This run uses the ASAP7 PDK with modified .lib files. The gates' delay, capacitance and power values were changed, so the results differ from those of the original ASAP7. The other PDK files (.lef, .gds, wire RC) are unchanged.

<file path="config.mk">
export PLATFORM = asap7
export DESIGN_NAME = trilat_calc
export DESIGN_NICKNAME = d
export VERILOG_FILES = /design/src/rtl/trilat_calc_pkg.sv /design/src/rtl/trilat_calc_seq_divider.sv /design/src/rtl/trilat_calc.sv
export SDC_FILE = /design/constraint.sdc
export NUM_CORES = 1
export LEC_CHECK = 0
export BC_NLDM_LIB_FILES = /design/modified/asap7sc7p5t_AO_RVT_FF_nldm_211120.lib /design/modified/asap7sc7p5t_INVBUF_RVT_FF_nldm_220122.lib /design/modified/asap7sc7p5t_OA_RVT_FF_nldm_211120.lib /design/modified/asap7sc7p5t_SIMPLE_RVT_FF_nldm_211120.lib /design/modified/asap7sc7p5t_SEQ_RVT_FF_nldm_220123.lib
export BUFFER_PORTS_ARGS = -buffer_cell BUFx2_ASAP7_75t_R
export CAP_MARGIN = 25
export CORE_MARGIN = 1.5
export CORE_UTILIZATION = 60
export CORNER = BC
export CTS_BUF_LIST = BUFx4_ASAP7_75t_R BUFx8_ASAP7_75t_R
export CTS_CLUSTER_DIAMETER = 15
export DETAILED_ROUTE_END_ITERATION = 10
export GPL_TIMING_DRIVEN = 0
export PLACE_DENSITY = 0.91
export SKIP_LAST_GASP = 1
export SLEW_MARGIN = 30
export SYNTH_ARGS = -nofsm -noshare
export SYNTH_HDL_FRONTEND = slang
export SYNTH_SLANG_ARGS = --single-unit
</file>
<file path="constraint.sdc">
# times in ps, capacitances in fF
create_clock -name clk -period 1630 [get_ports clk]
set_clock_uncertainty 5 [all_clocks]
set_input_delay 163 -clock clk [delete_from_list [all_inputs] [get_ports clk]]
set_output_delay 163 -clock clk [all_outputs]
set_load 5 [all_outputs]
</file>
<file path="src/rtl/trilat_calc_pkg.sv">
// Shared widths, FSM encoding and divider iteration count for the
// trilateration front stage of the position-detector datapath.
package trilat_calc_pkg;

  localparam int DIST_W   = 12;
  localparam int Y2_W     = 32;
  localparam int DIV_ITER = 25;

  typedef enum logic [1:0] {
    IDLE   = 2'd0,
    SQUARE = 2'd1,
    DIVIDE = 2'd2,
    YCALC  = 2'd3
  } state_t;

endpackage

</file>
<file path="src/rtl/trilat_calc_seq_divider.sv">
// Restoring unsigned divider: one quotient bit per clock, DVD_W iterations.
// done is high during the cycle whose closing edge writes the last quotient bit.
module seq_divider
  import trilat_calc_pkg::*;
#(
  parameter int DVD_W = DIV_ITER,
  parameter int DVS_W = DIST_W
) (
  input  logic             clk,
  input  logic             reset,
  input  logic             start,
  input  logic [DVD_W-1:0] dividend,
  input  logic [DVS_W-1:0] divisor,
  output logic             busy,
  output logic             done,
  output logic [DVD_W-1:0] quotient
);

  localparam int CNT_W = $clog2(DVD_W);

  logic [CNT_W-1:0] cnt;
  logic [DVS_W-1:0] rem_p0;
  logic [DVS_W-1:0] dvs_p0;
  logic [DVS_W:0]   trial;
  logic [DVS_W:0]   diff;

  always_comb begin
    trial = {rem_p0, quotient[DVD_W-1]};
    diff  = trial - {1'b0, dvs_p0};
  end

  assign done = busy && (cnt == '0);

  always_ff @(posedge clk) begin
    if (reset) begin
      busy <= 1'b0;
      cnt  <= '0;
    end else if (start && !busy) begin
      busy <= 1'b1;
      cnt  <= CNT_W'(DVD_W - 1);
    end else if (busy) begin
      if (cnt == '0) busy <= 1'b0;
      else           cnt  <= cnt - 1'b1;
    end
  end

  // Quotient shares the dividend shift register; remainder never exceeds divisor.
  always_ff @(posedge clk) begin
    if (start && !busy) begin
      quotient <= dividend;
      rem_p0   <= '0;
      dvs_p0   <= divisor;
    end else if (busy) begin
      if (trial >= {1'b0, dvs_p0}) begin
        rem_p0   <= diff[DVS_W-1:0];
        quotient <= {quotient[DVD_W-2:0], 1'b1};
      end else begin
        rem_p0   <= trial[DVS_W-1:0];
        quotient <= {quotient[DVD_W-2:0], 1'b0};
      end
    end
  end

endmodule

</file>
<file path="src/rtl/trilat_calc.sv">
// Two-sensor trilateration: x = (d1^2 - d2^2 + L^2) / 2L, y^2 = d1^2 - x^2,
// clamped and handed to the square-root stage with a one-cycle strobe.
module trilat_calc #(
  parameter int SENSOR_SPACING = 100,
  parameter int DIST_W         = 12
) (
  input  logic                             clk,
  input  logic                             reset,
  input  logic [DIST_W-1:0]                dist1,
  input  logic [DIST_W-1:0]                dist2,
  input  logic                             dist_valid,
  output logic                             dist_ready,
  output logic [DIST_W-1:0]                xValue,
  output logic [trilat_calc_pkg::Y2_W-1:0] y1Value,
  output logic                             out_valid,
  output logic                             out_of_range
);
  import trilat_calc_pkg::*;

  localparam int SQ_W    = 2 * DIST_W;
  localparam int NUM_W   = SQ_W + 2;
  localparam int L_SQ    = SENSOR_SPACING * SENSOR_SPACING;
  localparam int XMAX    = (1 << DIST_W) - 1;

  function automatic logic [DIST_W-1:0] sat_x(input logic [DIV_ITER-1:0] q);
    return (q > DIV_ITER'(XMAX)) ? DIST_W'(XMAX) : q[DIST_W-1:0];
  endfunction

  function automatic logic [Y2_W-1:0] sat_y(input logic signed [NUM_W-1:0] v);
    return (v < 0) ? '0 : {{(Y2_W-NUM_W){1'b0}}, v};
  endfunction

  state_t st;

  logic [DIST_W-1:0]       d1_p0, d2_p0;
  logic [SQ_W-1:0]         sq1_p1;
  logic                    neg_p1;
  logic [SQ_W-1:0]         sq1_c, sq2_c, xsq_c;
  logic signed [NUM_W-1:0] num_c, y_c;
  logic [DIV_ITER-1:0]     dvd_c, quo;
  logic [DIST_W-1:0]       x_c;
  logic                    xclamp_c;
  logic                    div_busy, div_done;

  always_comb begin
    sq1_c    = SQ_W'(d1_p0) * SQ_W'(d1_p0);
    sq2_c    = SQ_W'(d2_p0) * SQ_W'(d2_p0);
    num_c    = $signed({2'b00, sq1_c}) + NUM_W'(L_SQ) - $signed({2'b00, sq2_c});
    dvd_c    = num_c[NUM_W-1] ? '0 : num_c[DIV_ITER-1:0];
    x_c      = sat_x(quo);
    xclamp_c = |quo[DIV_ITER-1:DIST_W];
    xsq_c    = SQ_W'(x_c) * SQ_W'(x_c);
    y_c      = $signed({2'b00, sq1_p1}) - $signed({2'b00, xsq_c});
  end

  seq_divider #(
    .DVD_W (DIV_ITER),
    .DVS_W (DIST_W)
  ) u_div (
    .clk      (clk),
    .reset    (reset),
    .start    (st == SQUARE),
    .dividend (dvd_c),
    .divisor  (DIST_W'(2 * SENSOR_SPACING)),
    .busy     (div_busy),
    .done     (div_done),
    .quotient (quo)
  );

  // Operand capture (IDLE accept) and square stage; data regs carry no reset.
  always_ff @(posedge clk) begin
    if (st == IDLE && dist_valid) begin
      d1_p0 <= dist1;
      d2_p0 <= dist2;
    end
    if (st == SQUARE) begin
      sq1_p1 <= sq1_c;
      neg_p1 <= num_c[NUM_W-1];
    end
  end

  always_ff @(posedge clk) begin
    if (reset) begin
      st           <= IDLE;
      dist_ready   <= 1'b1;
      xValue       <= '0;
      y1Value      <= '0;
      out_valid    <= 1'b0;
      out_of_range <= 1'b0;
    end else begin
      out_valid <= 1'b0;
      case (st)
        IDLE: begin
          if (dist_valid) begin
            st         <= SQUARE;
            dist_ready <= 1'b0;
          end
        end
        SQUARE: st <= DIVIDE;
        DIVIDE: begin
          if (div_done)       st <= YCALC;
          else if (!div_busy) st <= SQUARE;
        end
        YCALC: begin
          xValue       <= x_c;
          y1Value      <= sat_y(y_c);
          out_of_range <= neg_p1 | xclamp_c | (y_c < 0);
          out_valid    <= 1'b1;
          dist_ready   <= 1'b1;
          st           <= IDLE;
        end
        default: st <= IDLE;
      endcase
    end
  end

endmodule

</file>
<file path="asap7_excerpts/config.mk">
# Some lines of asap7/config.mk
# The design's config.mk overrides what is set with ?=.
export DONT_USE_CELLS          = *x1p*_ASAP7* *xp*_ASAP7*
export DONT_USE_CELLS          += SDF* ICG*
export PLACE_DENSITY ?= 0.60
export MIN_ROUTING_LAYER       ?= M2
export MIN_CLK_ROUTING_LAYER   ?= M4
export MAX_ROUTING_LAYER       ?= M7
</file>
<file path="asap7_excerpts/tech.lef">
# Some lines of asap7/lef/asap7_tech_1x_201209.lef
LAYER M2
  TYPE ROUTING ;
  DIRECTION HORIZONTAL ;
  WIDTH 0.018 ;
  PITCH 0.045 0.036 ;
END M2
LAYER M3
  TYPE ROUTING ;
  DIRECTION VERTICAL ;
  PITCH 0.036 ;
  WIDTH 0.018 ;
END M3
LAYER M4
  TYPE ROUTING ;
  DIRECTION HORIZONTAL ;
  PITCH 0.048 ;
  WIDTH 0.024 ;
END M4
LAYER M5
  TYPE ROUTING ;
  DIRECTION VERTICAL ;
  PITCH 0.048 ;
  WIDTH 0.024 ;
END M5
LAYER M6
  TYPE ROUTING ;
  DIRECTION HORIZONTAL ;
  PITCH 0.064 ;
  WIDTH 0.032 ;
END M6
LAYER M7
  TYPE ROUTING ;
  DIRECTION VERTICAL ;
  PITCH 0.064 ;
  WIDTH 0.032 ;
  TYPE ROUTING ;
  DIRECTION VERTICAL ;
END M7
# Some lines of asap7/lef/asap7sc7p5t_28_R_1x_220121a.lef
SITE asap7sc7p5t
  CLASS CORE ;
  SIZE 0.054 BY 0.270 ;
END asap7sc7p5t
</file>
<file path="asap7_excerpts/setRC.tcl">
# Some lines of asap7/setRC.tcl
# Resistance in kohm and capacitance in fF, per um of wire. Final timing uses extracted values instead.
set_layer_rc -layer M2 -resistance 4.62311E-02 -capacitance 1.84542E-01
set_layer_rc -layer M3 -resistance 3.63251E-02 -capacitance 1.53955E-01
set_layer_rc -layer M4 -resistance 2.03083E-02 -capacitance 1.89434E-01
set_layer_rc -layer M5 -resistance 1.93005E-02 -capacitance 1.71593E-01
set_layer_rc -layer M6 -resistance 1.18619E-02 -capacitance 1.76146E-01
set_layer_rc -layer M7 -resistance 1.25311E-02 -capacitance 1.47030E-01
set_wire_rc -signal -resistance 3.23151E-02 -capacitance 1.73323E-01
set_wire_rc -clock -resistance 5.13971E-02 -capacitance 1.44549E-01
</file>
<file path="asap7_excerpts/modified/cells.lib">
/* modified .lib (not the original values) */
/* Excerpt of the modified library that the flow read. It holds, for a selection of cell families,
   the type with the most instances after synthesis of run 1. It also covers part of the worst setup
   path after layout of run 1. Delay tables are given for some arcs of that path, cut to the rows
   and columns near its slews and loads. Where several tables fit an arc's edges, the slowest sets
   its delay; tables that set no delay on this path are left out. Further tables are examples, with
   their first few index points only. Units and nominal conditions, the same in each file, are given
   once. Other cells, attributes and tables are omitted. */
/* /design/modified/asap7sc7p5t_AO_RVT_FF_nldm_211120.lib (modified) */
library (asap7sc7p5t_AO_RVT_FF_nldm_211120) {
  delay_model : table_lookup;
  capacitive_load_unit (1,ff);
  leakage_power_unit : "1pW";
  time_unit : "1ps";
  voltage_unit : "1V";
  input_threshold_pct_fall : 50;
  input_threshold_pct_rise : 50;
  nom_voltage : 0.77;
  output_threshold_pct_fall : 50;
  output_threshold_pct_rise : 50;
  slew_lower_threshold_pct_fall : 10;
  slew_lower_threshold_pct_rise : 10;
  slew_upper_threshold_pct_fall : 90;
  slew_upper_threshold_pct_rise : 90;
  lu_table_template (delay_template_7x7_x1) {
    variable_1 : input_net_transition;
    variable_2 : total_output_net_capacitance;
  }
  cell (AO21x1_ASAP7_75t_R) {
    area : 0.08748;
    leakage_power () {
      value : 75.4539;
    }
    pin (Y) {
      direction : output;
      function : "(A1 * A2) + (B)";
      max_capacitance : 46.08;
    }
    pin (A1) {
      direction : input;
      capacitance : 0.496006;
      rise_capacitance : 0.496006;
      fall_capacitance : 0.489278;
    }
    pin (A2) {
      direction : input;
      capacitance : 0.507338;
      rise_capacitance : 0.507338;
      fall_capacitance : 0.507201;
    }
    pin (B) {
      direction : input;
      capacitance : 0.50757;
      rise_capacitance : 0.501454;
      fall_capacitance : 0.50757;
    }
  }
  cell (AOI21x1_ASAP7_75t_R) {
    area : 0.11664;
    pin (Y) {
      direction : output;
      function : "(!A1 * !B) + (!A2 * !B)";
      max_capacitance : 23.04;
      timing () {
        related_pin : "B";
        timing_sense : negative_unate;
        timing_type : combinational;
        when : "(A1 * !A2)";
        cell_rise (delay_template_7x7_x1) {
          index_1 ("5, 10, 20");
          index_2 ("0.36, 0.72, 1.44");
          values ( \
            "9.34678, 10.7554, 13.4478", \
            "11.431, 12.8433, 15.5669", \
            "14.366, 16.2509, 19.6737" \
          );
        }
      }
    }
    pin (A1) {
      direction : input;
      capacitance : 0.991832;
      rise_capacitance : 0.978624;
      fall_capacitance : 0.991832;
    }
    pin (A2) {
      direction : input;
      capacitance : 0.871816;
      rise_capacitance : 0.871072;
      fall_capacitance : 0.871816;
    }
    pin (B) {
      direction : input;
      capacitance : 0.993296;
      rise_capacitance : 0.993296;
      fall_capacitance : 0.991304;
    }
  }
}
/* /design/modified/asap7sc7p5t_INVBUF_RVT_FF_nldm_220122.lib (modified) */
library (asap7sc7p5t_INVBUF_RVT_FF_nldm_211120) {
  lu_table_template (delay_template_7x7_x1) {
    variable_1 : input_net_transition;
    variable_2 : total_output_net_capacitance;
  }
  cell (BUFx2_ASAP7_75t_R) {
    area : 0.0729;
    leakage_power () {
      value : 69.5829;
    }
    pin (Y) {
      direction : output;
      function : "A";
      max_capacitance : 92.16;
    }
    pin (A) {
      direction : input;
      capacitance : 0.68668;
      rise_capacitance : 0.68668;
      fall_capacitance : 0.68628;
    }
  }
  cell (BUFx3_ASAP7_75t_R) {
    area : 0.08748;
    pin (Y) {
      direction : output;
      function : "A";
      max_capacitance : 92.16;
      timing () {
        related_pin : "A";
        timing_sense : positive_unate;
        timing_type : combinational;
        cell_rise (delay_template_7x7_x1) {
          index_1 ("20, 40");
          index_2 ("5.76, 11.52");
          values ( \
            "19.9865, 25.1453", \
            "23.5793, 28.8286" \
          );
        }
      }
    }
    pin (A) {
      direction : input;
      capacitance : 0.82528;
      rise_capacitance : 0.825106;
      fall_capacitance : 0.82528;
    }
  }
  cell (INVx1_ASAP7_75t_R) {
    area : 0.04374;
    leakage_power () {
      value : 28.0499;
    }
    pin (Y) {
      direction : output;
      function : "!A";
      max_capacitance : 46.08;
      timing () {
        related_pin : "A";
        timing_sense : negative_unate;
        timing_type : combinational;
        cell_rise (delay_template_7x7_x1) {
          index_1 ("10, 20, 40");
          index_2 ("0.72, 1.44, 2.88, 5.76");
          values ( \
            "10.3825, 13.7727, 19.7635, 31.6948", \
            "13.6376, 18.1407, 25.2367, 37.1743", \
            "18.1847, 24.1563, 33.6619, 48.0555" \
          );
        }
      }
    }
    pin (A) {
      direction : input;
      capacitance : 0.717902;
      rise_capacitance : 0.717862;
      fall_capacitance : 0.717902;
    }
  }
}
/* /design/modified/asap7sc7p5t_OA_RVT_FF_nldm_211120.lib (modified) */
library (asap7sc7p5t_OA_RVT_FF_nldm_211120) {
  lu_table_template (delay_template_7x7_x1) {
    variable_1 : input_net_transition;
    variable_2 : total_output_net_capacitance;
  }
  cell (OA21x2_ASAP7_75t_R) {
    area : 0.10206;
    leakage_power () {
      value : 125.497;
    }
    pin (Y) {
      direction : output;
      function : "(A1 * B) + (A2 * B)";
      max_capacitance : 92.16;
      timing () {
        related_pin : "B";
        timing_sense : positive_unate;
        timing_type : combinational;
        when : "(A1 * !A2)";
        cell_rise (delay_template_7x7_x1) {
          index_1 ("5, 10, 20");
          index_2 ("1.44, 2.88");
          values ( \
            "16.7072, 19.3346", \
            "17.6529, 20.2786", \
            "19.4995, 22.1216" \
          );
        }
      }
    }
    pin (A1) {
      direction : input;
      capacitance : 0.500869;
      rise_capacitance : 0.494197;
      fall_capacitance : 0.500869;
    }
    pin (A2) {
      direction : input;
      capacitance : 0.525277;
      rise_capacitance : 0.525277;
      fall_capacitance : 0.525221;
    }
    pin (B) {
      direction : input;
      capacitance : 0.51542;
      rise_capacitance : 0.51542;
      fall_capacitance : 0.509694;
    }
  }
}
/* /design/modified/asap7sc7p5t_SIMPLE_RVT_FF_nldm_211120.lib (modified) */
library (asap7sc7p5t_SIMPLE_RVT_FF_nldm_250407) {
  lu_table_template (delay_template_7x7) {
    variable_1 : input_net_transition;
    variable_2 : total_output_net_capacitance;
  }
  power_lut_template (power_template_7x7) {
    variable_1 : input_transition_time;
    variable_2 : total_output_net_capacitance;
  }
  cell (AND2x2_ASAP7_75t_R) {
    area : 0.08748;
    cell_leakage_power : 136.17;
    leakage_power () {
      value : 136.17;
    }
    pin (Y) {
      direction : output;
      function : "(A * B)";
      max_capacitance : 92.16;
    }
    pin (A) {
      direction : input;
      capacitance : 0.565527;
      rise_capacitance : 0.565527;
      fall_capacitance : 0.554236;
    }
    pin (B) {
      direction : input;
      capacitance : 0.577011;
      rise_capacitance : 0.576139;
      fall_capacitance : 0.577011;
    }
  }
  cell (AND3x2_ASAP7_75t_R) {
    area : 0.10206;
    pin (Y) {
      direction : output;
      function : "(A * B * C)";
      max_capacitance : 92.16;
      timing () {
        related_pin : "B";
        timing_sense : positive_unate;
        timing_type : combinational;
        cell_rise (delay_template_7x7) {
          index_1 ("5, 10, 20");
          index_2 ("1.44, 2.88, 5.76");
          values ( \
            "21.3102, 24.3566, 29.4105", \
            "22.3195, 25.3662, 30.4166", \
            "24.4007, 27.4467, 32.4861" \
          );
        }
      }
    }
    pin (A) {
      direction : input;
      capacitance : 0.654126;
      rise_capacitance : 0.653265;
      fall_capacitance : 0.654126;
    }
    pin (B) {
      direction : input;
      capacitance : 0.612335;
      rise_capacitance : 0.612335;
      fall_capacitance : 0.60135;
    }
    pin (C) {
      direction : input;
      capacitance : 0.645518;
      rise_capacitance : 0.645518;
      fall_capacitance : 0.633676;
    }
  }
  cell (FAx1_ASAP7_75t_R) {
    area : 0.20412;
    cell_leakage_power : 199.239;
    leakage_power () {
      value : 199.239;
    }
    pin (CON) {
      direction : output;
      function : "(!A * !B) + (!A * !CI) + (!B * !CI)";
      max_capacitance : 46.08;
      internal_power () {
        related_pin : "CI";
        rise_power (power_template_7x7) {
          index_1 ("5, 10, 20");
          index_2 ("0.72, 1.44");
          values ( \
            "0.377743, 0.380345", \
            "0.372184, 0.376264", \
            "0.363437, 0.369388" \
          );
        }
      }
    }
    pin (SN) {
      direction : output;
      function : "(A * B * !CI) + (A * !B * CI) + (!A * B * CI) + (!A * !B * !CI)";
      max_capacitance : 46.08;
      timing () {
        related_pin : "CI";
        timing_sense : positive_unate;
        timing_type : combinational;
        when : "(!A * B)";
        cell_fall (delay_template_7x7) {
          index_1 ("5, 10, 20, 40");
          index_2 ("0.72, 1.44");
          values ( \
            "24.9387, 33.6156", \
            "26.2561, 34.9821", \
            "28.9998, 37.8147", \
            "33.9602, 43.3245" \
          );
        }
      }
      timing () {
        related_pin : "CI";
        timing_sense : non_unate;
        timing_type : combinational;
        cell_fall (delay_template_7x7) {
          index_1 ("10, 20, 40, 80");
          index_2 ("0.72, 1.44");
          values ( \
            "26.2561, 34.9821", \
            "28.9998, 37.8147", \
            "33.9602, 43.3245", \
            "41.2377, 52.1325" \
          );
        }
      }
    }
    pin (A) {
      direction : input;
      capacitance : 1.63462;
      rise_capacitance : 1.63462;
      fall_capacitance : 1.63312;
    }
    pin (B) {
      direction : input;
      capacitance : 1.79358;
      rise_capacitance : 1.79097;
      fall_capacitance : 1.79358;
    }
    pin (CI) {
      direction : input;
      capacitance : 1.32103;
      rise_capacitance : 1.31923;
      fall_capacitance : 1.32103;
    }
  }
  cell (NAND2x1_ASAP7_75t_R) {
    area : 0.08748;
    cell_leakage_power : 70.8321;
    leakage_power () {
      value : 70.8321;
    }
    pin (Y) {
      direction : output;
      function : "(!A) + (!B)";
      max_capacitance : 46.08;
      timing () {
        related_pin : "A";
        timing_sense : negative_unate;
        timing_type : combinational;
        cell_rise (delay_template_7x7) {
          index_1 ("5, 10");
          index_2 ("0.72, 1.44");
          values ( \
            "7.44474, 9.36691", \
            "9.01822, 10.9519" \
          );
        }
      }
    }
    pin (A) {
      direction : input;
      capacitance : 0.949502;
      rise_capacitance : 0.949502;
      fall_capacitance : 0.919873;
    }
    pin (B) {
      direction : input;
      capacitance : 0.950884;
      rise_capacitance : 0.949467;
      fall_capacitance : 0.950884;
    }
  }
  cell (NOR2x1_ASAP7_75t_R) {
    area : 0.08748;
    cell_leakage_power : 38.5332;
    leakage_power () {
      value : 38.5332;
    }
    pin (Y) {
      direction : output;
      function : "(!A * !B)";
      max_capacitance : 46.08;
      timing () {
        related_pin : "A";
        timing_sense : negative_unate;
        timing_type : combinational;
        cell_fall (delay_template_7x7) {
          index_1 ("10, 20, 40");
          index_2 ("0.72, 1.44, 2.88, 5.76");
          values ( \
            "13.8983, 16.8536, 22.5346, 33.6571", \
            "17.6603, 21.4066, 27.6896, 38.8803", \
            "22.733, 27.663, 35.8284, 49.1467" \
          );
        }
      }
    }
    pin (A) {
      direction : input;
      capacitance : 1.23107;
      rise_capacitance : 1.18961;
      fall_capacitance : 1.23107;
    }
    pin (B) {
      direction : input;
      capacitance : 1.24773;
      rise_capacitance : 1.24773;
      fall_capacitance : 1.24552;
    }
  }
  cell (OR2x2_ASAP7_75t_R) {
    area : 0.08748;
    cell_leakage_power : 87.5752;
    leakage_power () {
      value : 87.5752;
    }
    pin (Y) {
      direction : output;
      function : "(A) + (B)";
      max_capacitance : 92.16;
      timing () {
        related_pin : "B";
        timing_sense : positive_unate;
        timing_type : combinational;
        cell_fall (delay_template_7x7) {
          index_1 ("20, 40");
          index_2 ("1.44, 2.88");
          values ( \
            "25.3088, 28.283", \
            "30.9341, 34.0168" \
          );
        }
      }
    }
    pin (A) {
      direction : input;
      capacitance : 0.597084;
      rise_capacitance : 0.583971;
      fall_capacitance : 0.597084;
    }
    pin (B) {
      direction : input;
      capacitance : 0.594924;
      rise_capacitance : 0.594924;
      fall_capacitance : 0.59433;
    }
  }
  cell (TIELOx1_ASAP7_75t_R) {
    area : 0.04374;
    cell_leakage_power : 1.49701;
    leakage_power () {
      value : 1.49701;
    }
    pin (L) {
      direction : output;
      function : "0";
    }
  }
  cell (XNOR2x2_ASAP7_75t_R) {
    area : 0.16038;
    cell_leakage_power : 118.861;
    leakage_power () {
      value : 118.861;
    }
    pin (Y) {
      direction : output;
      function : "(A * B) + (!A * !B)";
      max_capacitance : 92.16;
      timing () {
        related_pin : "A";
        timing_sense : non_unate;
        timing_type : combinational;
        cell_rise (delay_template_7x7) {
          index_1 ("40, 80, 160");
          index_2 ("1.44, 2.88, 5.76");
          values ( \
            "43.1852, 46.8392, 53.401", \
            "49.9255, 53.5882, 60.1585", \
            "59.7416, 63.4329, 70.02" \
          );
        }
      }
      internal_power () {
        related_pin : "B";
        rise_power (power_template_7x7) {
          index_1 ("5, 10");
          index_2 ("1.44, 2.88, 5.76");
          values ( \
            "0.653443, 0.663755, 0.672506", \
            "0.6472, 0.656895, 0.666182" \
          );
        }
      }
    }
    pin (A) {
      direction : input;
      capacitance : 0.887437;
      rise_capacitance : 0.882181;
      fall_capacitance : 0.887437;
    }
    pin (B) {
      direction : input;
      capacitance : 0.831759;
      rise_capacitance : 0.831759;
      fall_capacitance : 0.752938;
    }
  }
}
/* /design/modified/asap7sc7p5t_SEQ_RVT_FF_nldm_220123.lib (modified) */
library (asap7sc7p5t_SEQ_RVT_FF_nldm_220123) {
  lu_table_template (delay_template_7x7) {
    variable_1 : input_net_transition;
    variable_2 : total_output_net_capacitance;
  }
  power_lut_template (passive_power_template_7x1) {
    variable_1 : input_transition_time;
  }
  cell (DFFHQNx1_ASAP7_75t_R) {
    area : 0.2916;
    leakage_power () {
      value : 213.991;
    }
    pin (QN) {
      direction : output;
      function : "IQN";
      max_capacitance : 46.08;
      timing () {
        related_pin : "CLK";
        timing_sense : non_unate;
        timing_type : rising_edge;
        cell_rise (delay_template_7x7) {
          index_1 ("10, 20, 40");
          index_2 ("1.44, 2.88, 5.76");
          values ( \
            "48.6603, 55.531, 67.0437", \
            "51.9435, 58.8051, 70.2939", \
            "56.6205, 63.4797, 74.9671" \
          );
        }
      }
    }
    pin (CLK) {
      direction : input;
      capacitance : 0.553331;
      rise_capacitance : 0.548496;
      fall_capacitance : 0.553331;
      internal_power () {
        when : "(!D * !QN)";
        fall_power (passive_power_template_7x1) {
          index_1 ("5, 10, 20");
          values ( \
            "0.532855, 0.528554, 0.524725" \
          );
        }
      }
    }
    pin (D) {
      direction : input;
      capacitance : 0.658631;
      rise_capacitance : 0.658631;
      fall_capacitance : 0.656411;
    }
    ff (IQN,IQNN) {
      clocked_on : "CLK";
      next_state : "!D";
    }
  }
}
</file>
(results with the modified .lib)
Yosys cells after proc, flatten, opt, wreduce, memory -nomap -nowiden
Index checks and enable logic that the tools add are counted.
- flip-flop bits (word level): 141
- input bits: 27
- mux-type cells: 20
- add/sub/neg operators: 5
- order comparisons: 3
- multipliers: 3
- bitwise gates (word level): 3
- equality and inequality tests: 6
- reductions and logical operators: 14
- operators by type and width (kind ; number):
    two-way mux 25 bit ; 3
    multiplier 12 x 12 -> 24 bit ; 3
    two-way mux 26 bit ; 1
    subtractor 25 x 24 -> 26 bit ; 1
    adder 24 x 14 -> 25 bit, second input constant ; 1
    greater-than comparator 25 x 12 -> 1 bit, second input constant ; 1
    < comparator 25 x 1 -> 1 bit, second input constant ; 1
    subtractor 24 x 24 -> 25 bit ; 1
    two-way mux 12 bit ; 2
    two-way mux 5 bit ; 3
    greater-or-equal comparator 13 x 8 -> 1 bit, second input constant ; 1
    OR reduction 13 bit ; 1
    subtractor 12 x 8 -> 12 bit, second input constant ; 1
    case mux 2 bit (4 select lines) ; 1
    AND reduction 2 bit ; 4
    two-way mux 1 bit ; 6
    two-way mux 2 bit ; 3
    logical NOT 5 bit ; 1
    subtractor 5 x 1 -> 5 bit, second input constant ; 1
    == test 2 bit, second input constant ; 2
    inequality test 2 bit, second input constant ; 2
    nonzero test 2 bit ; 2
    logical AND 1 bit ; 3
    inequality test 3 bit, second input constant ; 1
    other kinds (7) ; 8

Logic depth before layout (Yosys ltp)
Gate-level depths: netlist of run 1.
- word-level depth: 6
- mapped depth: 43
- mapped depth without buffers: 39

Hierarchy
From an unflattened synthesis of run 1, not the netlist that was laid out.
- cells, all modules: 2297
- area total of the unflattened synthesis: 268.855 um2
- by module, submodules not included (module ; area an instance (um2) ; times used ; cells each):
    trilat_calc ; 222.607 ; 1 ; 1933
    seq_divider ; 46.248 ; 1 ; 364

Least setup slack after synthesis of run 1
No wires, ideal clock.
- path type: register -> register
- from: register d1_p0[0]
- to: register u_div.quotient[9]
- library setup time: 19.0 ps
- arrival time: 1279.9 ps
- path buffers: 4
- cell stages (with the launch flop): 42
- period minus slack after synthesis: 1304.0 ps
- path slack: 326.0 ps
- cell sequence: DFFHQNx1 BUFx2 BUFx2 BUFx2 NOR2x1 FAx1 INVx1 AND2x2 AO21x1 AO32x1 AO21x1 FAx1 INVx1 FAx1 AO22x1 AO221x1 AO22x1 AO22x1 (+6 left out) FAx1 INVx1 FAx1 XOR2x2 XNOR2x2 NAND2x1 AO31x2 AO21x1 AO32x1 OR2x2 AO31x2 AO32x1 AOI21x1 AO22x1 AND3x2 BUFx3 AO221x1 OA21x2
- cells in the longest elaborated chain, start to end: 5
- ends and longest elaborated chain (what ; RTL line ; text):
    start, declared ; trilat_calc.sv:35 ; logic [DIST_W-1:0] d1_p0, d2_p0;
    start signal, assigned ; trilat_calc.sv:73 ; d1_p0 <= dist1;
    multiplier 12 x 12 -> 24 bit ; trilat_calc.sv:46 ; sq1_c = SQ_W'(d1_p0) * SQ_W'(d1_p0);
    adder 24 x 14 -> 25 bit ; trilat_calc.sv:48 ; num_c = $signed({2'b00, sq1_c}) + NUM_W'(L_SQ) - $signed({2'b00, sq2_c});
    subtractor 25 x 24 -> 26 bit ; trilat_calc.sv:48 ;
    two-way mux 25 bit ; trilat_calc.sv:49 ; dvd_c = num_c[NUM_W-1] ? '0 : num_c[DIV_ITER-1:0];
    two-way mux 25 bit ; trilat_calc_seq_divider.sv:49 ; if (start && !busy) begin
    end signal, assigned ; trilat_calc_seq_divider.sv:50 ; quotient <= dividend;
    end signal, assigned ; trilat_calc_seq_divider.sv:56 ; quotient <= {quotient[DVD_W-2:0], 1'b1};
    end signal, assigned ; trilat_calc_seq_divider.sv:59 ; quotient <= {quotient[DVD_W-2:0], 1'b0};
    end, declared ; trilat_calc_seq_divider.sv:16 ; output logic [DVD_W-1:0] quotient
No other way between the ends.
A chain may end at the register's enable or synchronous reset.

Final worst setup path of run 1
- from: register d1_p0[1]
- to: register u_div.quotient[1]
- cells in the longest elaborated chain, start to end: 5
- ends and longest elaborated chain (what ; RTL line ; text):
    multiplier 12 x 12 -> 24 bit ; trilat_calc.sv:46 ;
    net sq1_c[12] ; trilat_calc.sv:38 ; logic [SQ_W-1:0] sq1_c, sq2_c, xsq_c;
    adder 24 x 14 -> 25 bit ; trilat_calc.sv:48 ;
    subtractor 25 x 24 -> 26 bit ; trilat_calc.sv:48 ;
    two-way mux 25 bit ; trilat_calc.sv:49 ;
    two-way mux 25 bit ; trilat_calc_seq_divider.sv:49 ;
The timed path passes the listed nets, and every way through them passes these cells.

The excerpt's cells in the synthesized netlist of run 1
- instances and area (library cell ; number ; total area (um2)):
    INVx1 ; 416 ; 18.196
    FAx1 ; 232 ; 47.356
    XNOR2x2 ; 164 ; 26.302
    NOR2x1 ; 151 ; 13.209
    DFFHQNx1 ; 132 ; 38.491
    AO21x1 ; 128 ; 11.197
    OR2x2 ; 113 ; 9.885
    BUFx2 ; 111 ; 8.092
    NAND2x1 ; 90 ; 7.873
    OA21x2 ; 66 ; 6.736
    AND2x2 ; 60 ; 5.249
    AOI21x1 ; 29 ; 3.383
    BUFx3 ; 5 ; 0.437
    AND3x2 ; 1 ; 0.102
    TIELOx1 ; 1 ; 0.044
    other types (27) ; 445 ; 57.124
    total ; 2144 ; 253.677

Slew, load and delay along the final worst setup path of run 1
With extracted wires. A load is pins plus wire; the timer also models wire resistance, so a delay can differ from the table's value at that load.
- path type: register -> register
- clock arrival at the launching flip-flop: 65.8 ps
- arcs (library cell ; arc ; edge in and out ; wire delay to the input (ps) ; input transition (ps) ; output load (fF) ; arc delay (ps)):
    DFFHQNx1 ; CLK->QN ; rise->rise ; 0.0 ; 15.4 ; 5.54 ; 67.4
    BUFx2 ; A->Y ; rise->rise ; 1.2 ; 52.9 ; 10.06 ; 33.0
    BUFx2 ; A->Y ; rise->rise ; 2.5 ; 35.6 ; 10.99 ; 32.1
    NOR2x1 ; A->Y ; rise->fall ; 2.1 ; 37.5 ; 1.47 ; 27.0
    INVx1 ; A->Y ; fall->rise ; 0.1 ; 29.3 ; 2.86 ; 28.9
    FAx1 ; A->SN ; rise->fall ; 0.1 ; 37.2 ; 3.00 ; 59.6
    XNOR2x2 ; A->Y ; fall->rise ; 0.2 ; 59.6 ; 1.07 ; 45.5
    XNOR2x2 ; B->Y ; rise->fall ; 0.1 ; 13.8 ; 1.42 ; 42.6
    FAx1 ; CI->SN ; fall->fall ; 0.1 ; 13.9 ; 1.04 ; 31.1
    INVx1 ; A->Y ; fall->rise ; 0.2 ; 23.8 ; 1.35 ; 18.7
    FAx1 ; CI->SN ; rise->fall ; 0.1 ; 22.4 ; 0.81 ; 30.7
    INVx1 ; A->Y ; fall->rise ; 0.1 ; 22.2 ; 1.36 ; 18.3
    (+20 left out) ; - ; - ; - ; - ; - ; -
    AO31x2 ; A2->Y ; fall->fall ; 0.2 ; 16.9 ; 3.01 ; 26.8
    AO21x1 ; A1->Y ; fall->fall ; 0.4 ; 15.6 ; 1.86 ; 29.3
    AO32x1 ; A3->Y ; fall->fall ; 0.1 ; 18.4 ; 2.51 ; 43.2
    OR2x2 ; B->Y ; fall->fall ; 0.4 ; 25.0 ; 1.01 ; 25.8
    AO31x2 ; A3->Y ; fall->fall ; 0.1 ; 8.9 ; 3.96 ; 27.5
    AO32x1 ; B1->Y ; fall->fall ; 0.5 ; 19.3 ; 1.14 ; 36.9
    AOI21x1 ; B->Y ; fall->rise ; 0.1 ; 15.8 ; 1.18 ; 16.8
    AO22x1 ; A2->Y ; rise->rise ; 0.1 ; 20.1 ; 1.45 ; 32.3
    AND3x2 ; B->Y ; rise->rise ; 0.2 ; 18.8 ; 5.29 ; 31.1
    BUFx3 ; A->Y ; rise->rise ; 0.7 ; 24.0 ; 8.77 ; 22.1
    AO32x1 ; A3->Y ; rise->rise ; 2.3 ; 23.1 ; 1.27 ; 30.2
    OA21x2 ; B->Y ; rise->rise ; 0.2 ; 19.2 ; 0.73 ; 18.0
- arrival time: 1470.9 ps
- data required time: 1677.7 ps
- path slack: 206.8 ps

(results with the modified .lib)
==> impl_results.md, run 1 <==
- Top-area cell type share of the netlist area: 18.7%
- Setup TNS Final: 0 ps
- Max_cap viols: 0
- Hold depth: 1
- Number of synthesized register bits: 132
- Post-route DRC: 0
- Crit end category: flip-flop
- Buf/Inv on CP: 10
- Die H: 23.6 um
- Antenna diodes: 0
- Postcts setup bufs: 0
- Status: finished, final reports clean
- Port Buffers: 65
- Most frequent cell after synthesis: INVx1
- Levels on crit path: 41
- Vias in the first global route: 16900
- Crit Path Category: reg2reg
- CTS Buffer Depth: 2
- First-pass DRT Iterations: 4
- Routed WL per cell: 2.07 um
- Delay-heaviest family, CP: adder cells
- Crit path top cell by count: FAx1
- Via count: 17800
- Avg Vias per Cell: 7.40
- HP Class: reg2reg
- Post_cts resized: 0
- GRT Overall Usage: 11.0%
- Post-route ant nets: 0
- Global-route wire length before repair: 8120 um
- Worst-Skew Late Latency: 66 ps
- Die area: 555 um^2
- Fin crit period: 1423 ps
- Cell Area, Synth: 254 um^2
- Worst-margin pin slew: 105 ps
- Ports: 74
- RSZ-0062 raised after global routing: false
- Rows: 75
- Starting DRC count in detailed routing: 427
- WL final: 4950 um
- Share of layout cells above drive strength 1: 34.5%
- Worst Path Required: 1678 ps
- Top cells by area, synth: FAx1 19%, DFFHQNx1 15%, XNOR2x2 10%, INVx1 7.2%, NOR2x1 5.2%
- Dominant synthesized flop cell: DFFHQNx1
- Largest net degree at the start of global routing: 17
- Pre-CTS WS: 219 ps
- Final WS setup: 207 ps
- F_max: 0.703 GHz
- Post-synth top area cell: FAx1
- Slowest cell delay on critical path: 83 ps
- Hold buffer count at CTS: 0
- Slowest stage cell on the critical path: FAx1
- GPL Wtd Cong: 0.628
- Crit path launch type: flip-flop
- P&R area growth vs syn: 6.14%
- CTS tree: built
- Root Driver: BUFx4
- Final hold viol count: 0
- Starting density of the core: 61.0%
- Final setup fails: 0
- Die span in x: 23.6 um
- R2R cell count: 41
- CTS buffer count: 17
- Top post-synthesis cells by count: 416 x INVx1, 232 x FAx1, 164 x XNOR2x2
- Mapped Avg Cell Area: 0.118 um^2
- Cell variety after synth: 42
- Core area: 416 um^2
- Synth Instances: 2144
- Synth Warn #: 1
- H-tree levels: 4
- Max-slew violation count: 0
- Nets: 2494
- Synth async-reset ratio: 0%
- Dpl hpwl: 4280 um
- Sequential area share after synthesis: 15.2%
- Arr. time, crit path: 1471 ps
- Max_slew headroom: 67.3%
- CP Max Fanout: 10
- Total gr overflow: 0
- Period utilisation layout: 87.3%
- Reg clk slew, reported paths: 15 ps
- Num Clock Sinks: 132
path summary, 6_finish.rpt:
kind	from	to	slack, ps
worst max-delay path	d1_p0[1]	u_div.quotient[1]	207
worst min-delay path	u_div.rem_p0[0]	u_div.rem_p0[1]	36
worst max register to register	d1_p0[1]	u_div.quotient[1]	207
worst min register to register	u_div.rem_p0[0]	u_div.rem_p0[1]	36
routing by layer:
layer / share of wire [%] / wire length [um] / global-route usage, % / vias up
M5: 2.7 / 136 / 2.38 / 0
M4: 12 / 586 / 2.47 / 135
M1: - / - / - / 6409
M7: 0 / 0 / 0 / -
M2: 30 / 1490 / 22.9 / 9934
M6: 0 / 0 / 0 / 0
M3: 55 / 2740 / 25.1 / 1273
cells by family (layout without fill, tap and decap cells):
| kind of cell | count (synthesis) | in the layout | share of synthesized area, % |
|---|---|---|---|
| buf+inv | 533 | 630 | 10.6 |
| flops | 132 | 132 | 15.2 |
| xor+xnor | 244 | 244 | 15.5 |
| other cells | 1 | 8 | 0.0172 |
| compound gates | 410 | 410 | 18.5 |
| fa+ha+maj | 281 | 281 | 21.2 |
| simple gates | 543 | 543 | 19.1 |
cells in the final DEF (no fill, tap or decap), types with 5 or more instances in the layout:
master,netlist,layout
NAND2x1,90,90
AO32x1,9,9
OR2x2,113,113
BUFx3,5,5
OA211x2,20,20
AO22x1,11,11
DFFHQNx1,132,132
TIELOx1,1,8
AOI22x1,12,12
AND2x2,60,60
BUFx8,0,16
AOI21x1,29,29
XOR2x2,71,71
XNOR2x2,164,164
OAI21x1,62,62
INVx1,416,416
OA21x2,66,66
OR3x1,58,58
AND3x1,35,35
MAJx2,49,49
AO221x1,16,16
AND4x1,15,15
BUFx2,111,176
NOR2x1,151,151
OR4x1,9,9
AO31x2,5,5
AO21x1,128,128
FAx1,232,232
OAI22x1,35,35
XNOR2x1,9,9
stage by stage:
step	utilization (%)	hold slack [ps]	cells	cell area [um^2]
6_report	64.8	36.3	2398	269
5_1_grt	64.8	36.2	2398	269
4_1_cts	64.8	35.4	2398	269
3_5_place_dp	63.3	37.3	2366	263
3_3_place_gp	63.3	36.7	2366	263
2_1_floorplan	-	35.9	2151	254
final cells by class:
cell class              count  area [um^2]
plain buffers             117         8.68
clock buffers              17         2.90
clock inverters            15         3.27
fillers                  1868          146
inverters                 416         18.2
multi-input cells        1478          188
flip-flops and latches    132         38.5
well taps                 150         4.37
tie cells                   8        0.350
repair buffers             65         4.74
flip-flops by register name, summed over array words and instances, names as in the netlist:
register,count
u_div.cnt,5
u_div.busy,1
u_div.quotient,25
d1_p0,12
sq1_p1,23
dist_ready,1
u_div.rem_p0,12
xValue,12
y1Value,24
out_of_range,1
st,2
neg_p1,1
d2_p0,12
out_valid,1
Power of run 1 is not shown: default switching activity piles up to over one toggle a cycle in this logic, so the estimate is an artifact.
==> run 2, diff against run 1 <==
--- a/config.mk
+++ b/config.mk
@@ -9,13 +9,13 @@
 export BUFFER_PORTS_ARGS = -buffer_cell BUFx2_ASAP7_75t_R
 export CAP_MARGIN = 25
 export CORE_MARGIN = 1.5
-export CORE_UTILIZATION = 60
+export CORE_UTILIZATION = 58
 export CORNER = BC
 export CTS_BUF_LIST = BUFx4_ASAP7_75t_R BUFx8_ASAP7_75t_R
 export CTS_CLUSTER_DIAMETER = 15
 export DETAILED_ROUTE_END_ITERATION = 10
 export GPL_TIMING_DRIVEN = 0
-export PLACE_DENSITY = 0.91
+export PLACE_DENSITY = 0.92
 export SKIP_LAST_GASP = 1
 export SLEW_MARGIN = 30
 export SYNTH_ARGS = -nofsm -noshare
==> constraint.sdc (replaced) <==
# times in ps, capacitances in fF
create_clock -name clk -period 1305 [get_ports clk]
set_clock_uncertainty 5 [all_clocks]
set_input_delay 130.5 -clock clk [delete_from_list [all_inputs] [get_ports clk]]
set_output_delay 130.5 -clock clk [all_outputs]
set_load 5 [all_outputs]
(results with the modified .lib)
==> impl_results.md, run 2 (synthesis gave the netlist of run 1 again) <==
- Largest register FFs: 25
- Starting DRC count in detailed routing: 423
- Starting density of the core: 58.4%
- WL final: 5400 um
- Die H: 23.9 um
- Ports: 74
- Reg clk slew, reported paths: 14 ps
- Final WS setup: -4.43 ps
- CTS Buffer Depth: 2
- Avg Vias per Cell: 7.54
- Nets: 2541
- Failing checks: negative setup slack
- R2R cell count: 42
- Final hold slack: 33.4 ps
- Share of layout cells above drive strength 1: 36.6%
- M3 routed WL: 3070 um
- Critical R2R Launch: d1_p0[0]
- Fin crit period: 1309 ps
- Setup TNS Final: -4.43 ps
- Die area: 572 um^2
- Status: finished, violations left
- Worst-Skew Late Latency: 66 ps
- HP Class: reg2reg
- CTS tree: built
- Global-route wire length before repair: 8330 um
- Final instance area: 274 um^2
- Period utilisation layout: 100%
- Antenna diodes: 0
- Max-slew violation count: 0
- Worst Path Required: 1353 ps
- DP Area: 263 um^2
- Routed length on M2: 1500 um
- Final setup fails: 1
- Port Buffers: 65
- Slowest cell delay on critical path: 58 ps
- Slowest stage cell on the critical path: XOR2x2
- Rows: 77
- Crit end category: flip-flop
- Total gr overflow: 0
- Num Clock Sinks: 132
- Max_cap viols: 0
- Regs by FF count: u_div.quotient: 25 flops, y1Value: 24 flops, sq1_p1: 23 flops
- Hold depth: 1
- First-pass DRT Iterations: 4
- Post-route DRC: 0
- Arr. time, crit path: 1357 ps
- Root Driver: BUFx4
- Worst reg-to-reg setup slack: -4 ps
- M4 wire length: 686 um
- GRT Overall Usage: 11.1%
- Dpl hpwl: 4340 um
- Via count: 18500
- Worst Setup SP: d1_p0[0]
- Die span in x: 23.9 um
- Most common cell after layout, fill and taps aside: INVx1
- Routed WL per cell: 2.20 um
- H-tree levels: 4
- Largest net degree at the start of global routing: 20
- GPL Wtd Cong: 0.610
- Crit path top cell by count: FAx1
- Worst-margin pin slew: 105 ps
- Max_slew headroom: 67.2%
- Post-route ant nets: 0
- Crit Path Category: reg2reg
- Final Core Density: 63.0%
- Largest Register: u_div.quotient
- Crit path launch type: flip-flop
- CTS buffer count: 17
- Vias in the first global route: 17200
- Worst Min Path Start: u_div.rem_p0[0]
- Final hold viol count: 0
- P&R area growth vs syn: 7.82%
- Most frequent cells in the layout: 413 x INVx1, 232 x FAx1, 167 x BUFx2
- Core area: 434 um^2
- CP Max Fanout: 19
- Fill cells: 1782
- F_max: 0.764 GHz
[run 2: per-stage QoR]
stage / setup WS (ps) / instances
6_report: -4.43 / 2449
5_1_grt: -34.5 / 2449
4_1_cts: 0.529 / 2421
3_5_place_dp: -112 / 2370
3_3_place_gp: -94.2 / 2370
2_1_floorplan: 1.01 / 2151
[run 2: area by class of cell]
cell class | count | area [um^2] | share of cell area, %
plain buffers | 114 | 8.84 | 3.23
clock buffers | 19 | 3.18 | 1.16
clock inverters | 13 | 1.84 | 0.672
inverters | 416 | 18.2 | 6.67
multi-input cells | 1478 | 189 | 69.1
flip-flops and latches | 132 | 38.5 | 14.1
well taps | 154 | 4.49 | 1.64
tie cells | 8 | 0.350 | 0.128
repair buffers | 115 | 9.11 | 3.33
[run 2: per-layer routing]
layer  global-route usage (%)  up-vias  share of wire (%)
M3                       26.3     1521                 57
M7                          0        -                  0
M1                          -     6500                  -
M6                          0        0              0.019
M4                       2.88      157                 13
M5                       1.72        2                2.5
M2                       22.4    10300                 28
[run 2: path summary, 6_finish.rpt]
check / endpoint
setup reg to reg: u_div.quotient[24]
hold reg to reg: u_div.rem_p0[1]
setup / recovery: u_div.quotient[24]
hold / removal: u_div.rem_p0[1]
[run 2: what timing repair did]
item,CTS,global route
hold buffers,0,0
pin swaps,13,38
gates resized for setup,11,22
setup buffers,20,30
endpoints found under the setup margin,26,25
[run 2: critical path, delay by kind of cell, from the launching register on]
kind	cells	cell delay [ps]
buffers and inverters	11	241
AO/OA/AOI/OAI	7	204
AND/OR/NAND/NOR	10	233
adder cells (fa/ha/maj)	9	345
XOR/XNOR	5	213
flip-flops	1	43
Power of run 2 is left out for the same reason.
==> run 3, diff against run 2 <==
--- a/config.mk
+++ b/config.mk
@@ -15,9 +15,12 @@
 export CTS_CLUSTER_DIAMETER = 15
 export DETAILED_ROUTE_END_ITERATION = 10
 export GPL_TIMING_DRIVEN = 0
-export PLACE_DENSITY = 0.92
+export PLACE_DENSITY = 0.91
+export SETUP_SLACK_MARGIN = 40.0
 export SKIP_LAST_GASP = 1
 export SLEW_MARGIN = 30
 export SYNTH_ARGS = -nofsm -noshare
 export SYNTH_HDL_FRONTEND = slang
+export SYNTH_HIERARCHICAL = 1
+export SYNTH_MINIMUM_KEEP_SIZE = 0
 export SYNTH_SLANG_ARGS = --single-unit
(results with the modified .lib)
==> impl_results.md, run 3 <==
- CTS buffer count: 17
- Synth async-reset ratio: 0%
- Antenna diodes: 0
- H-tree levels: 4
- Fin crit period: 1237 ps
- CTS Buffer Depth: 2
- Hold buffer count at CTS: 0
- Share of layout cells above drive strength 1: 35.3%
- Period utilisation layout: 94.8%
- Sequential area share after synthesis: 15.6%
- Worst-Skew Late Latency: 53 ps
- Dpl hpwl: 4450 um
- Die area: 602 um^2
- Final WS setup: 68.0 ps
- GPL Wtd Cong: 0.599
- CP Max Fanout: 10
- Via count: 18900
- Max_slew headroom: 60.0%
- Root Driver: BUFx8
- Number of synthesized register bits: 144
- Status: finished, final reports clean
- Setup TNS Final: 0 ps
- Crit Path Category: reg2reg
- Num Clock Sinks: 144
- Post-synthesis simple-gate area fraction: 18.9%
- Final instance area: 289 um^2
- First-pass DRT Iterations: 4
- Largest family of logic cells by synthesized area: adder cells
- Slowest cell delay on critical path: 58 ps
- Largest Register: u_div/quotient
- XOR/XNOR Fraction of Synth Area: 14.6%
- Adder-cell share of the synthesized area: 21.4%
- Post-synth top area cell: FAx1
- Core area: 458 um^2
- Ports: 74
- Arr. time, crit path: 1269 ps
- Routed WL per cell: 2.07 um
- Top cells by area, synth: FAx1 18%, DFFHQNx1 16%, XNOR2x2 9.6%, INVx1 7.5%, NOR2x1 5.5%
- Nets: 2683
- Largest register FFs: 25
- Avg Vias per Cell: 7.31
- P&R area growth vs syn: 7.32%
- Crit end category: flip-flop
- Total gr overflow: 0
- Synth Warn #: 33
- Post-route DRC: 0
- Synth Instances: 2297
- Top-area cell type share of the netlist area: 17.9%
- Cell variety after synth: 52
- F_max: 0.808 GHz
- Final hold slack: 37.1 ps
- Most frequent cell after synthesis: INVx1
- Starting DRC count in detailed routing: 365
- Regs by FF count: u_div/quotient: 25 flops, y1Value: 24 flops, sq1_p1: 23 flops
- Dominant synthesized flop cell: DFFHQNx1
- Die H: 24.5 um
- Slowest stage cell on the critical path: DFFHQNx1
- Most frequent cells in the layout: 456 x INVx1, 236 x FAx1, 178 x BUFx2
- Pre-CTS WS: -10.3 ps
- RSZ-0062 raised after global routing: true
- Max_cap viols: 0
- Cell Area, Synth: 269 um^2
- Most common cell after layout, fill and taps aside: INVx1
- Reg clk slew, reported paths: 16 ps
- Post-synthesis compound-gate area fraction: 18.2%
- WL final: 5360 um
- Worst-margin pin slew: 128 ps
- Max-slew violation count: 0
- Worst Path Required: 1337 ps
- DP Area: 279 um^2
- Largest net degree at the start of global routing: 18
- Final hold viol count: 0
- Post-route ant nets: 0
- Crit path top cell by count: FAx1
- CTS tree: built
- Die span in x: 24.5 um
- Mapped Avg Cell Area: 0.117 um^2
- Global-route wire length before repair: 8730 um
- Top post-synthesis cells by count: 458 x INVx1, 236 x FAx1, 168 x NOR2x1
- Starting density of the core: 58.6%
- GRT Overall Usage: 10.7%
- Port Buffers: 65
- Rows: 79
- Vias in the first global route: 18200
- Crit path launch type: flip-flop
- HP Class: reg2reg
- Final setup fails: 0
[run 3: changes by cell type after synthesis, moves of 14 or more]
cell,change
INVx1,+42
MAJx2,+22
OAI22x1,-20
AND2x2,+14
AOI21x1,+21
NOR2x1,+17
AO22x1,+27
OR2x2,-28
AO21x1,+33
OAI21x1,-40
NAND2x1,+23
OA211x2,+23
[run 3: metrics by stage]
step           instances  utilization [%]
2_1_floorplan       2315                -
3_3_place_gp        2538             60.9
3_5_place_dp        2538             60.9
4_1_cts             2578             62.6
5_1_grt             2591             62.9
6_report            2591             62.9
[run 3: layout make-up]
class | instances | area (um^2)
Sequential cell | 144 | 42.0
Fill cell | 1934 | 170
Clock buffer | 17 | 2.97
Multi-Input combinational cell | 1558 | 197
Tap cell | 158 | 4.61
Buffer | 132 | 10.2
Tie cell | 20 | 0.875
Inverter | 461 | 20.3
Clock inverter | 15 | 4.13
Timing Repair Buffer | 86 | 6.58
[run 3: worst max-delay path, delay by kind of cell (launching register included)]
family | cells | cell delay [ps]
buffers and inverters | 11 | 244
XOR/XNOR | 3 | 139
AO/OA/AOI/OAI | 6 | 173
adder cells (fa/ha/maj) | 9 | 343
flip-flops | 1 | 58
AND/OR/NAND/NOR | 11 | 248
[run 3: path summary, 6_finish.rpt]
| path | slack [ps] | cells past startpoint | from | end |
|---|---|---|---|---|
| worst min register to register | 37 | 1 | dist_ready | dist_ready |
| worst max register to register | 68 | 40 | d1_p0[0] | u_div/quotient[24] |
| worst max-delay path | 68 | 40 | d1_p0[0] | u_div/quotient[24] |
| worst min-delay path | 37 | 1 | dist_ready | dist_ready |
[run 3: logic make-up after synthesis]
family	after synthesis
other cells	2
flops	144
simple gates	564
fa+ha+maj	307
buf+inv	593
compound gates	443
xor+xnor	244
[run 3: repair_timing]
action,in CTS,in global routing
endpoints found under the setup margin,2,14
pin swaps,5,15
gates resized for setup,0,19
setup buffers,8,13
[run 3: metal layers]
| metal | part of all wire [%] | wire length [um] | vias up | global-route usage, % |
|---|---|---|---|---|
| M3 | 55 | 2950 | 1355 | 24.2 |
| M7 | 0 | 0 | - | 0 |
| M6 | 0.019 | 1 | 0 | 0 |
| M5 | 1.3 | 70 | 4 | 1.56 |
| M4 | 13 | 681 | 89 | 2.71 |
| M1 | - | - | 6907 | - |
| M2 | 31 | 1650 | 10600 | 23.2 |
Power of run 3 is left out for the same reason.
